<file path="src/rtl/ext_int_ctrl.sv">
// External interrupt controller: per-source level gateways, fixed-priority
// claim/complete handshake and a registered interrupt request to the CSR file.
module ext_int_ctrl #(
    parameter int NUM_SRC = 8
) (
    input  logic               clock,
    input  logic               reset_n,
    input  logic [NUM_SRC-1:0] irq_src,
    input  logic [3:0]         reg_addr,
    input  logic [31:0]        reg_wdata,
    input  logic               reg_we,
    input  logic               reg_re,
    output logic [31:0]        reg_rdata,
    output logic               int_req
);

    localparam logic [3:0] A_PEND = 4'h0;
    localparam logic [3:0] A_EN   = 4'h4;
    localparam logic [3:0] A_CLM  = 4'h8;
    localparam logic [3:0] A_STAT = 4'hC;

    typedef enum logic [1:0] {
        GW_IDLE = 2'd0,
        GW_PEND = 2'd1,
        GW_INFL = 2'd2
    } gw_e;

    gw_e                gw_q [NUM_SRC];
    logic [NUM_SRC-1:0] enable_q;
    logic [NUM_SRC-1:0] enable_d;
    logic [31:0]        rdata_q;
    logic [31:0]        rdata_d;
    logic               int_req_q;
    logic               int_req_d;

    logic [NUM_SRC-1:0] pend_vec;
    logic [NUM_SRC-1:0] infl_vec;
    logic [NUM_SRC-1:0] elig;
    logic [4:0]         win_idx;
    logic               win_vld;
    logic [4:0]         win_id;

    logic               claim_go;
    logic               cmpl_go;
    logic [4:0]         cmpl_id;
    logic               en_wr;
    logic               unused_wdata;

    assign unused_wdata = ^reg_wdata;

    always_comb begin
        pend_vec = '0;
        infl_vec = '0;
        for (int i = 0; i < NUM_SRC; i++) begin
            pend_vec[i] = (gw_q[i] == GW_PEND);
            infl_vec[i] = (gw_q[i] == GW_INFL);
        end
    end

    assign elig = pend_vec & enable_q;

    // Scan high-to-low so the lowest eligible index is the last one kept.
    always_comb begin
        win_vld = 1'b0;
        win_idx = '0;
        for (int i = NUM_SRC - 1; i >= 0; i--) begin
            if (elig[i]) begin
                win_vld = 1'b1;
                win_idx = 5'(i);
            end
        end
    end

    assign win_id = win_vld ? (win_idx + 5'd1) : 5'd0;

    assign claim_go = reg_re && (reg_addr == A_CLM) && win_vld;
    assign cmpl_id  = reg_wdata[4:0];
    assign cmpl_go  = reg_we && (reg_addr == A_CLM)
                   && (cmpl_id != 5'd0)
                   && (cmpl_id <= 5'(NUM_SRC));
    assign en_wr    = reg_we && (reg_addr == A_EN);

    // Gateway FSMs; INFLIGHT ignores the line until completed.
    always_ff @(posedge clock or negedge reset_n) begin
        if (!reset_n) begin
            for (int i = 0; i < NUM_SRC; i++) begin
                gw_q[i] <= GW_IDLE;
            end
        end else begin
            for (int i = 0; i < NUM_SRC; i++) begin
                unique case (gw_q[i])
                    GW_IDLE: begin
                        if (irq_src[i]) gw_q[i] <= GW_PEND;
                    end
                    GW_PEND: begin
                        if (claim_go && (win_idx == 5'(i)))
                            gw_q[i] <= GW_INFL;
                    end
                    GW_INFL: begin
                        if (cmpl_go && (cmpl_id == 5'(i + 1)))
                            gw_q[i] <= GW_IDLE;
                    end
                    default: gw_q[i] <= GW_IDLE;
                endcase
            end
        end
    end

    always_comb begin
        enable_d = enable_q;
        if (en_wr) enable_d = reg_wdata[NUM_SRC-1:0];
    end

    always_comb begin
        rdata_d = '0;
        if (reg_re) begin
            unique case (1'b1)
                (reg_addr == A_PEND): rdata_d = 32'(pend_vec);
                (reg_addr == A_EN):   rdata_d = 32'(enable_q);
                (reg_addr == A_CLM):  rdata_d = 32'(win_id);
                (reg_addr == A_STAT): rdata_d = 32'(infl_vec);
                default:              rdata_d = '0;
            endcase
        end
    end

    assign int_req_d = |elig;

    always_ff @(posedge clock or negedge reset_n) begin
        if (!reset_n) begin
            enable_q  <= '0;
            rdata_q   <= '0;
            int_req_q <= 1'b0;
        end else begin
            enable_q  <= enable_d;
            rdata_q   <= rdata_d;
            int_req_q <= int_req_d;
        end
    end

    assign reg_rdata = rdata_q;
    assign int_req   = int_req_q;

endmodule

</file>
<file path="config.mk">
export PLATFORM = asap7
export DESIGN_NAME = ext_int_ctrl
export DESIGN_NICKNAME = d
export VERILOG_FILES = /design/src/rtl/ext_int_ctrl.sv
export SDC_FILE = /design/constraint.sdc
export NUM_CORES = 1
export LEC_CHECK = 0
export BUFFER_PORTS_ARGS = -buffer_cell BUFx2_ASAP7_75t_R
export CORE_MARGIN = 2
export CORE_UTILIZATION = 50
export CORNER = WC
export CTS_BUF_LIST = BUFx2_ASAP7_75t_R
export DETAILED_ROUTE_END_ITERATION = 10
export GPL_TIMING_DRIVEN = 1
export MAX_ROUTING_LAYER = M5
export PLACE_DENSITY_LB_ADDON = 0.2
export RECOVER_POWER = 50
export SYNTH_ARGS = -nofsm -noshare
export SYNTH_HDL_FRONTEND = slang
export SYNTH_SLANG_ARGS = --single-unit
</file>
<file path="constraint.sdc">
# times in ps, capacitances in fF
create_clock -name clock -period 980 [get_ports clock]
set_input_delay 49 -clock clock [delete_from_list [all_inputs] [get_ports clock]]
set_output_delay 49 -clock clock [all_outputs]
set_load 0.5 [all_outputs]
</file>
==> summary.md, run 1 <==
| Metric | Value |
|---|---|
| Final nets | 358 |
| Vias per cell | approximately 6.1 |
| Clk sinks | 33 |
| Number of setup buffers added after CTS | 0 |
| Top cells by area, synth | DFFASRHQNx1, BUFx2, INVx1 |
| Overall Global Routing Usage | between 7 and 8% |
| Hold Crit Class | in2async |
| Most used flip-flop cell after synthesis | DFFASRHQNx1 |
| First-pass GRT wire length | about 1000 um |
| Worst Setup End Kind | flop |
| Die Y | 11.8 um |
| Routed wire length | between 600 and 700 um |
| Final setup fails | 0 |
| Max VDD drop | about 0.4 mV |
| Synthesized area per cell | approximately 0.13 um2 |
| Pins over their slew limit | 0 |
| I/O Pins | 81 |
| Cells after synthesis | 245 |
| Remaining DRCs | 0 |
| Type of origin of the critical path | flop |
| PortBufs | 32 |
| ANT cells | 0 |
| Most used cell, CP | OA211x2 |
| Post-synth top cells | INVx1, BUFx2, DFFASRHQNx1 |
| Yosys warnings | 1 |
| Clk buf depth | 2 |
| Maximum Capacitance Violations | 0 |
| DR vias | approximately 2300 |
| Core ar. | 58.8 um2 |
| Ys async rst share | 100% |
| Row count | 28 |
| Maximum clock frequency | 2300 MHz |
| Fillers | approximately 350 |
| Worst-margin pin slew | roughly 210 ps |
| Reg2reg path depth | 6 |
| Most frequent cell after synthesis | INVx1 |
| Min cycle time layout | between 400 and 500 ps |
| Pre-CTS WS | 557 ps |
| Initial cell density of the core | a little over half |
| Slowest cell on the critical path | DFFASRHQNx1 |
| Worst-path cell chain | INVx1 -> AO33x2 -> OA211x2 -> NAND2x1 -> OR3x1 -> OA211x2 |
| CTS clk-pin slew, worst paths | 52 ps |
| 1st-iter DRT viols | 56 |
| Routed length per instance | approximately 1.7 um |
| Share of cells above drive strength 1 | ~29% |
| Status | completed |
| Total Neg Setup Slack | 0 ps |
| Util after Layout | ~60% |
| GRT overflow | 0 |
| Final period util | between 40% and 50% |
| WS Path Type | reg2reg |
| Sequential share of the synthesized area | roughly two fifths |
| CP required | 1030 ps |
| Area Growth Syn to Fin | 15.7% |
| Final Skew | 8.50 ps |
| Clk root buf | BUFx2 |
| CP max stage delay | around 120 ps |
| DP HPWL | ~520 um |
| CTS tree | built |
| RePlAce Congestion | roughly 0.60 |
| Arr. time, crit path | ~480 ps |
| Worst setup margin | 546 ps |
| RSZ-0062 raised after global routing | no |
| Die area | 140 um2 |
| Die X-Extent | around 12 um |
| Post_cts resized | 0 |
| Number of synthesized register bits | 33 |
| Yosys top cell area share | about 41% |
| Crit-path max FO | 5 |
| Synthesized cell area | about 31 um2 |
| DRT Pass-1 Iters | 2 |
| Antenna Violating Nets Remaining | 0 |
| Vias in the first global route | between 2000 and 2500 |
| Static Leak | 348 nW |
| H-tree Lvls | 2 |
| Largest net degree at the start of global routing | 34 |
| Max_slew headroom | 33.8% |
| Post-synth top area cell | DFFASRHQNx1 |
| Clock latency at the later pin of the worst-skew pair | about 79 ps |
| Yosys cell types | 31 |
| PD cells | around 1700 nW/um2 |
| Fin. Hold Viols | 0 |
| Cts bufs inserted | 5 |
-- timing repair --
action,4_1_cts,5_1_grt
hold endpoints to repair,5,1
setup endpoints to repair,0,0
hold buffers,5,1
-- per-layer routing --
layer | share of wire (%) | vias up | global-route usage, % | routed length, um
M7 | 0 | - | - | 0
M3 | 45 | 137 | 10.4 | 283
M1 | - | 880 | - | -
M2 | 38 | 1204 | 12.4 | 243
M4 | 11 | 32 | 2.34 | 67
M6 | 0 | 0 | - | 0
M5 | 6.3 | 0 | 2.49 | 40
-- cell usage in the layout, fill, tap and decap left out, types with 3 or more instances in the layout --
master	count
AO33x2	3
OR2x2	3
AOI21x1	3
BUFx2	44
OA211x2	6
NAND2x1	21
AND3x1	7
NOR2x1	10
AO21x1	8
AND4x1	3
AO32x1	3
AND2x2	6
INVx2	3
TIEHIx1	33
TIELOx1	24
OR5x1	3
OR3x1	16
OAI21x1	5
DFFASRHQNx1	33
OA33x2	3
INVx1	44
OA222x2	5
OR4x1	4
OA21x2	15
-- logic make-up after synthesis --
| kind of cell | share of synthesized area (%) |
|---|---|
| DFF | 40.8 |
| buffers and inverters | 14.8 |
| and+or+nand+nor | 22.4 |
| AOI/OAI and AO/OA | 21.7 |
| other | 0.285 |
-- flip-flops by register name, summed over array words and instances (netlist names) --
register and count:
gw_q 16, enable_q 8, int_req 1, reg_rdata 8
-- per-stage QoR --
step,total power [W],area (um2),hold slack [ps],instances
2_1_floorplan,0.0000434,33.1,20.8,300
3_3_place_gp,0.0000460,34.5,89.0,353
3_5_place_dp,0.0000462,34.5,89.6,353
4_1_cts,0.0000615,35.4,1.74,366
5_1_grt,0.0000641,35.4,2.61,367
6_report,0.0000616,35.4,1.69,367
-- critical path: cells and delay by family (launching register included) --
family                 cells  cell delay (ps)
AOI/OAI and AO/OA          3              165
and+or+nand+nor            2               84
DFF                        1              119
buffers and inverters      1               37
-- final cells by class --
cell class / count / area, um2 / share of cell area, %
multi-input combinational: 130 / 13.5 / 38.1
sequential: 33 / 12.5 / 35.3
timing repair buffer: 38 / 2.77 / 7.82
tie: 57 / 2.49 / 7.03
inverter: 45 / 1.98 / 5.59
tap: 56 / 1.63 / 4.61
clock buffer: 6 / 0.437 / 1.23
clock inverter: 2 / 0.117 / 0.329
-- power by group --
group	internal, W	switching (W)	total (W)	leakage, nW
sequential	0.0000257	0.00000261	0.0000284	79.3
clock	0.00000526	0.0000104	0.0000156	7.07
combinational	0.00000829	0.00000910	0.0000176	262
total	0.0000392	0.0000221	0.0000616	348
-- final timing paths --
check / from / end / slack (ps)
setup / recovery: gw_q[0] / gw_q[2] / 546
hold / removal: reset_n / reg_rdata[6] / 2
setup reg to reg: gw_q[0] / gw_q[2] / 546
hold reg to reg: enable_q[2] / enable_q[2] / 102
max in group asynchronous: reset_n / gw_q[2] / 924
min in group clock: reg_wdata[3] / enable_q[3] / 7
Note: power is estimated with default switching activity, not from simulation.
==> inputs of run 2 (changes only) <==
Settings changed: CORE_UTILIZATION 50 to 48.
Clock period 980 ps to 350 ps, I/O delays scaled along.
==> run 2 against run 1 <==
Net effect:
- the run now ends with setup timing unresolved
- design area up 22%
- wire length up 24%
- global-route usage up 1.1 points
- final cell count up 28%
- highest routed layer unchanged
==> summary.md, run 2 (synthesis gave the netlist of run 1 again) <==
| Metric | Value |
|---|---|
| Core ar. | 62.2 um2 |
| Max reg flops | 16 |
| Max_slew headroom | just under 30% |
| Vias in the first global route | between 2000 and 3000 |
| Clock latency at the later pin of the worst-skew pair | about 80 ps |
| DRT Pass-1 Iters | 4 |
| Worst Setup End Kind | flop |
| Routed length per instance | 1.67 um |
| PortBufs | 32 |
| CP required | between 400 and 500 ps |
| Remaining DRCs | 0 |
| RSZ-0062 raised after global routing | yes |
| Worst setup margin | -41.5 ps |
| Total power | roughly 0.0002 W |
| GRT overflow | 0 |
| Clk root buf | BUFx2 |
| Static Leak | a little over 500 nW |
| Fillers | 378 |
| Pins over their slew limit | 0 |
| Worst-margin pin slew | approximately 220 ps |
| Final setup fails | 15 |
| Min cycle time layout | a little under 400 ps |
| Die X-Extent | around 12 um |
| Pre-CTS WS | -38.7 ps |
| Routed wire length | just under 800 um |
| CTS tree | built |
| DP HPWL | just over 600 um |
| Area Growth Syn to Fin | 41.2% |
| Type of origin of the critical path | flop |
| ANT cells | 0 |
| Final nets | ~460 |
| Vias per cell | around 5.9 |
| First-pass GRT wire length | roughly 1.2 mm |
| WS Path Type | reg2reg |
| Maximum clock frequency | around 2600 MHz |
| Antenna Violating Nets Remaining | 0 |
| PD cells | approximately 4500 nW/um2 |
| Most frequent cells in the layout | BUFx2, INVx1, DFFASRHQNx1, TIEHIx1, TIELOx1 |
| Util after Layout | 69.6% |
| CTS clk-pin slew, worst paths | ~54 ps |
| DR vias | between 2000 and 3000 |
| Crit-path max FO | 4 |
| Hold Crit Class | in2reg |
| Overall Global Routing Usage | 8.45% |
| Commonest non-fill, non-tap cell in the layout | BUFx2 |
| Arr. time, crit path | 443 ps |
| H-tree Lvls | 2 |
| Largest net degree at the start of global routing | 34 |
| Placement Cell Area | between 30 and 40 um2 |
| Final Skew | roughly 9.2 ps |
| Die Y | 12.0 um |
| I/O Pins | 81 |
| Status | finished with violations |
| Largest Register | gw_q |
| Fin. Hold Viols | 0 |
| Row count | 29 |
| Final Cell Area | 43.3 um2 |
| Die area | approximately 140 um2 |
| Final period util | 112% |
| Initial cell density of the core | 49.3% |
| Share of cells above drive strength 1 | between 40% and 50% |
| Maximum Capacitance Violations | 0 |
| Clk buf depth | 2 |
| Cts bufs inserted | 5 |
| Max VDD drop | 1.26 mV |
| RePlAce Congestion | roughly 0.64 |
| 1st-iter DRT viols | 53 |
| Clk sinks | 33 |
| Violated checks | setup timing |
## run 2: per-layer routing
layer | part of all wire [%] | track usage, % | wire length [um] | vias up
M7 | 0 | - | 0 | -
M6 | 0 | - | 0 | 0
M5 | 5.5 | 2.66 | 43 | 0
M4 | 9.9 | 2.00 | 78 | 41
M3 | 51 | 14.1 | 405 | 188
M2 | 33 | 12.6 | 260 | 1449
M1 | - | - | - | 1082
## run 2: layout make-up
class | instances | area [um2] | share of cell area, %
tap | 58 | 1.69 | 3.91
inverter | 45 | 2.04 | 4.72
clock buffer | 6 | 0.437 | 1.01
clock inverter | 2 | 0.117 | 0.269
multi-input combinational | 130 | 13.7 | 31.6
sequential | 33 | 12.5 | 28.9
timing repair buffer | 139 | 10.3 | 23.8
tie | 57 | 2.49 | 5.76
## run 2: stage by stage
stage	setup TNS (ps)	instances	hold slack (ps)
after floorplan	-246	300	-10.7
after global placement	-248	414	56.3
after detailed placement	-285	414	55.2
after CTS	-324	460	0.451
after global routing	-539	470	0.253
final	-360	470	1.82
## run 2: path summary, 6_finish.rpt
| check | endpoint | start | slack (ps) | cells after the start |
|---|---|---|---|---|
| min reg2reg | enable_q[2] | enable_q[2] | 117 | 2 |
| max | gw_q[5] | gw_q[4] | -42 | 6 |
| min in group asynchronous | gw_q[7] | reset_n | 19 | 3 |
| max reg2reg | gw_q[5] | gw_q[4] | -42 | 6 |
| min | reg_rdata[1] | reg_re | 2 | 3 |
| max in group asynchronous | gw_q[13] | reset_n | 274 | 3 |
## run 2: timing repair
action                                 in CTS  in global routing
endpoints found under the hold margin      53                  4
hold buffers                               26                  1
setup endpoints to repair                  12                 16
setup buffers                              12                  9
pin swaps                                  14                  6
resized for setup                           7                  2
## run 2: where the power goes
| part | switching, W | internal [W] |
|---|---|---|
| Sequential | 0.00000420 | 0.0000719 |
| Combinational | 0.0000346 | 0.0000393 |
| Clock | 0.0000307 | 0.0000148 |
| Total | 0.0000694 | 0.000126 |
## run 2: worst max-delay path, stage by stage, from the launching register on
cell         delay (ps)
DFFASRHQNx1         110
BUFx3                39
OR3x1                54
OAI21x1              23
AO211x2              53
AND3x1               45
AO32x1               39
==> inputs of run 3 (changes only) <==
Settings changed: GPL_TIMING_DRIVEN 1 to 0.
==> run 3 against run 2 <==
Net effect:
- the run still ends with setup timing unresolved
- wire length decreased by 2.5%
- non-clock buffer count shrank 9
- largest power group unchanged
- design area fell by 0.47%
- total power down 0.73%
- critical endpoint unchanged
- largest cell class unchanged
- clock power fell by 2%
- sequential share of layout area up 0.14 points
- first-iteration DRC count increased by 64%
==> summary.md, run 3 (synthesis gave the netlist of run 1 again) <==
| Metric | Value |
|---|---|
| RSZ-0062 raised after global routing | yes |
| Violated checks | setup timing |
| Largest Register | gw_q |
| Clk buf depth | 2 |
| Final Skew | between 8 and 9 ps |
| NetSw | approximately 0.000069 W |
| Worst Setup End Kind | flop |
| Worst r2r src | gw_q[0] |
| Max reg flops | 16 |
| Die Y | 12.0 um |
| Flop-to-flop setup slack | -62 ps |
| Row count | 29 |
| RePlAce Congestion | roughly 0.62 |
| First-pass GRT wire length | 1.24 mm |
| Crit-path max FO | 4 |
| Most used cell, CP | BUFx3 |
| Most frequent cells in the layout | BUFx2, INVx1, DFFASRHQNx1, TIEHIx1, TIELOx1 |
| Clock latency at the later pin of the worst-skew pair | ~79 ps |
| Crit path launch | gw_q[0] |
| Static Leak | between 500 and 600 nW |
| Pre-CTS WS | -83.1 ps |
| Routed wire length | roughly 770 um |
| Core ar. | 62.2 um2 |
| Remaining DRCs | 0 |
| Hold Crit Class | in2reg |
| Maximum Capacitance Violations | 0 |
| H-tree Lvls | 2 |
| PD cells | between 4000 and 5000 nW/um2 |
| Final period util | 118% |
| Sequential share of power | about two fifths |
| Worst-path cell chain | BUFx3 -> BUFx3 -> OR3x1 -> OAI21x1 -> AO211x2 -> AND3x1 -> AO32x1 |
| Vias per cell | 5.80 |
| Vias in the first global route | between 2000 and 3000 |
| Initial cell density of the core | between 40 and 50% |
| Die X-Extent | about 12 um |
| Min cycle time layout | 412 ps |
| ANT cells | 0 |
| CTS tree | built |
| R2R Path End | gw_q[5] |
| Total Neg Setup Slack | -570 ps |
| Die area | approximately 140 um2 |
| Reg2reg path depth | 7 |
| PortBufs | 32 |
| Commonest non-fill, non-tap cell in the layout | BUFx2 |
| Clock share of power | 22.8% |
| Critical Path Sink | gw_q[5] |
| Pins over their slew limit | 0 |
| Clk sinks | 33 |
| Clk root buf | BUFx2 |
| DRT Pass-1 Iters | 5 |
| Antenna Violating Nets Remaining | 0 |
| Storage element area | about 13 um2 |
| Worst-margin pin slew | around 200 ps |
| Maximum clock frequency | 2430 MHz |
| Hold Path Depth | 3 |
| Routed length per instance | roughly 1.7 um |
| Type of origin of the critical path | flop |
| Arr. time, crit path | 463 ps |
| Worst setup margin | -61.9 ps |
| Status | finished with violations |
| Largest net degree at the start of global routing | 30 |
| CP max stage delay | 106 ps |
| GRT overflow | 0 |
| Fillers | 350 |
| Slowest cell on the critical path | DFFASRHQNx1 |
| Final setup fails | 14 |
| Max VDD drop | about 1.5 mV |
| Final nets | 450 |
| DR vias | between 2000 and 3000 |
| WS Path Type | reg2reg |
| CP required | 401 ps |
| DP HPWL | approximately 550 um |
| CTS clk-pin slew, worst paths | 51 ps |
| Fin. Hold Viols | 0 |
| I/O Pins | between 80 and 90 |
| Internal power | ~0.00013 W |
| Combinational Power Share | 37.4% |
| Area Growth Syn to Fin | 40.6% |
| Share of cells above drive strength 1 | around half |
| Max_slew headroom | between 30% and 40% |
| Multi-input logic area | 13.8 um2 |
| Cts bufs inserted | 5 |
| Overall Global Routing Usage | ~8.5% |
| 1st-iter DRT viols | 87 |
| Net Sw Frac | between 30% and 40% |
[run 3: cell types whose count changed in the layout (fill, tap and decap cells not counted), sizes merged]
| cell | before | now |
|---|---|---|
| BUF | 145 | 136 |
[run 3: routing by layer]
layer / wire length (um) / share of wire (%) / GRT usage (%)
M6: 0 / 0 / -
M2: 261 / 34 / 13.3
M4: 75 / 9.8 / 1.94
M5: 42 / 5.5 / 2.74
M3: 387 / 50 / 13.7
M7: 0 / 0 / -
[run 3: cell type report]
| class | count | area share [%] |
|---|---|---|
| tie | 57 | 5.79 |
| multi-input combinational | 130 | 32.1 |
| inverter | 45 | 4.84 |
| buffer | 29 | 5.11 |
| clock inverter | 2 | 0.271 |
| tap | 58 | 3.93 |
| timing repair buffer | 101 | 17.9 |
| clock buffer | 6 | 1.02 |
| sequential | 33 | 29.0 |
[run 3: per-stage QoR]
step           power, W  instance area [um2]  instances  hold slack (ps)  util, %
2_1_floorplan  0.000122                 33.3        300            -10.7        -
3_3_place_gp   0.000134                 37.3        390             57.9     60.1
3_5_place_dp   0.000134                 37.3        390             58.0     60.1
4_1_cts        0.000187                 42.2        452             2.50     67.8
5_1_grt        0.000201                 43.1        461             1.66     69.3
6_report       0.000194                 43.1        461             6.40     69.3
[run 3: timing repair]
item,in CTS,in global routing
pin swaps,22,15
hold endpoints to repair,51,3
hold buffers,26,3
setup buffers,32,8
gates resized for setup,13,9
endpoints found under the setup margin,14,16
[run 3: critical path, delay by kind of cell (launching register included)]
kind | cells | cell delay [ps]
flip-flops | 1 | 106
AND/OR/NAND/NOR | 2 | 92
buffers and inverters | 2 | 68
AO/OA/AOI/OAI | 3 | 118
[run 3: worst min-delay path by stage]
| stage | from | end | slack, ps |
|---|---|---|---|
| after CTS | reg_wdata[1] | enable_q[1] | 2 |
| after detailed placement | reg_wdata[5] | enable_q[5] | 58 |
| final | reg_wdata[0] | enable_q[0] | 6 |
| after floorplan | reset_n | enable_q[0] | -11 |
| after global placement | reg_wdata[7] | enable_q[7] | 58 |
| after global routing | reg_re | reg_rdata[1] | 2 |
[run 3: power by group through the flow]
stage	clock network (W)	registers, W	logic [W]
2_1_floorplan	0	0.0000797	0.0000419
3_3_place_gp	0	0.0000810	0.0000527
3_5_place_dp	0	0.0000810	0.0000529
4_1_cts	0.0000443	0.0000771	0.0000660
5_1_grt	0.0000472	0.0000776	0.0000764
6_report	0.0000444	0.0000773	0.0000728
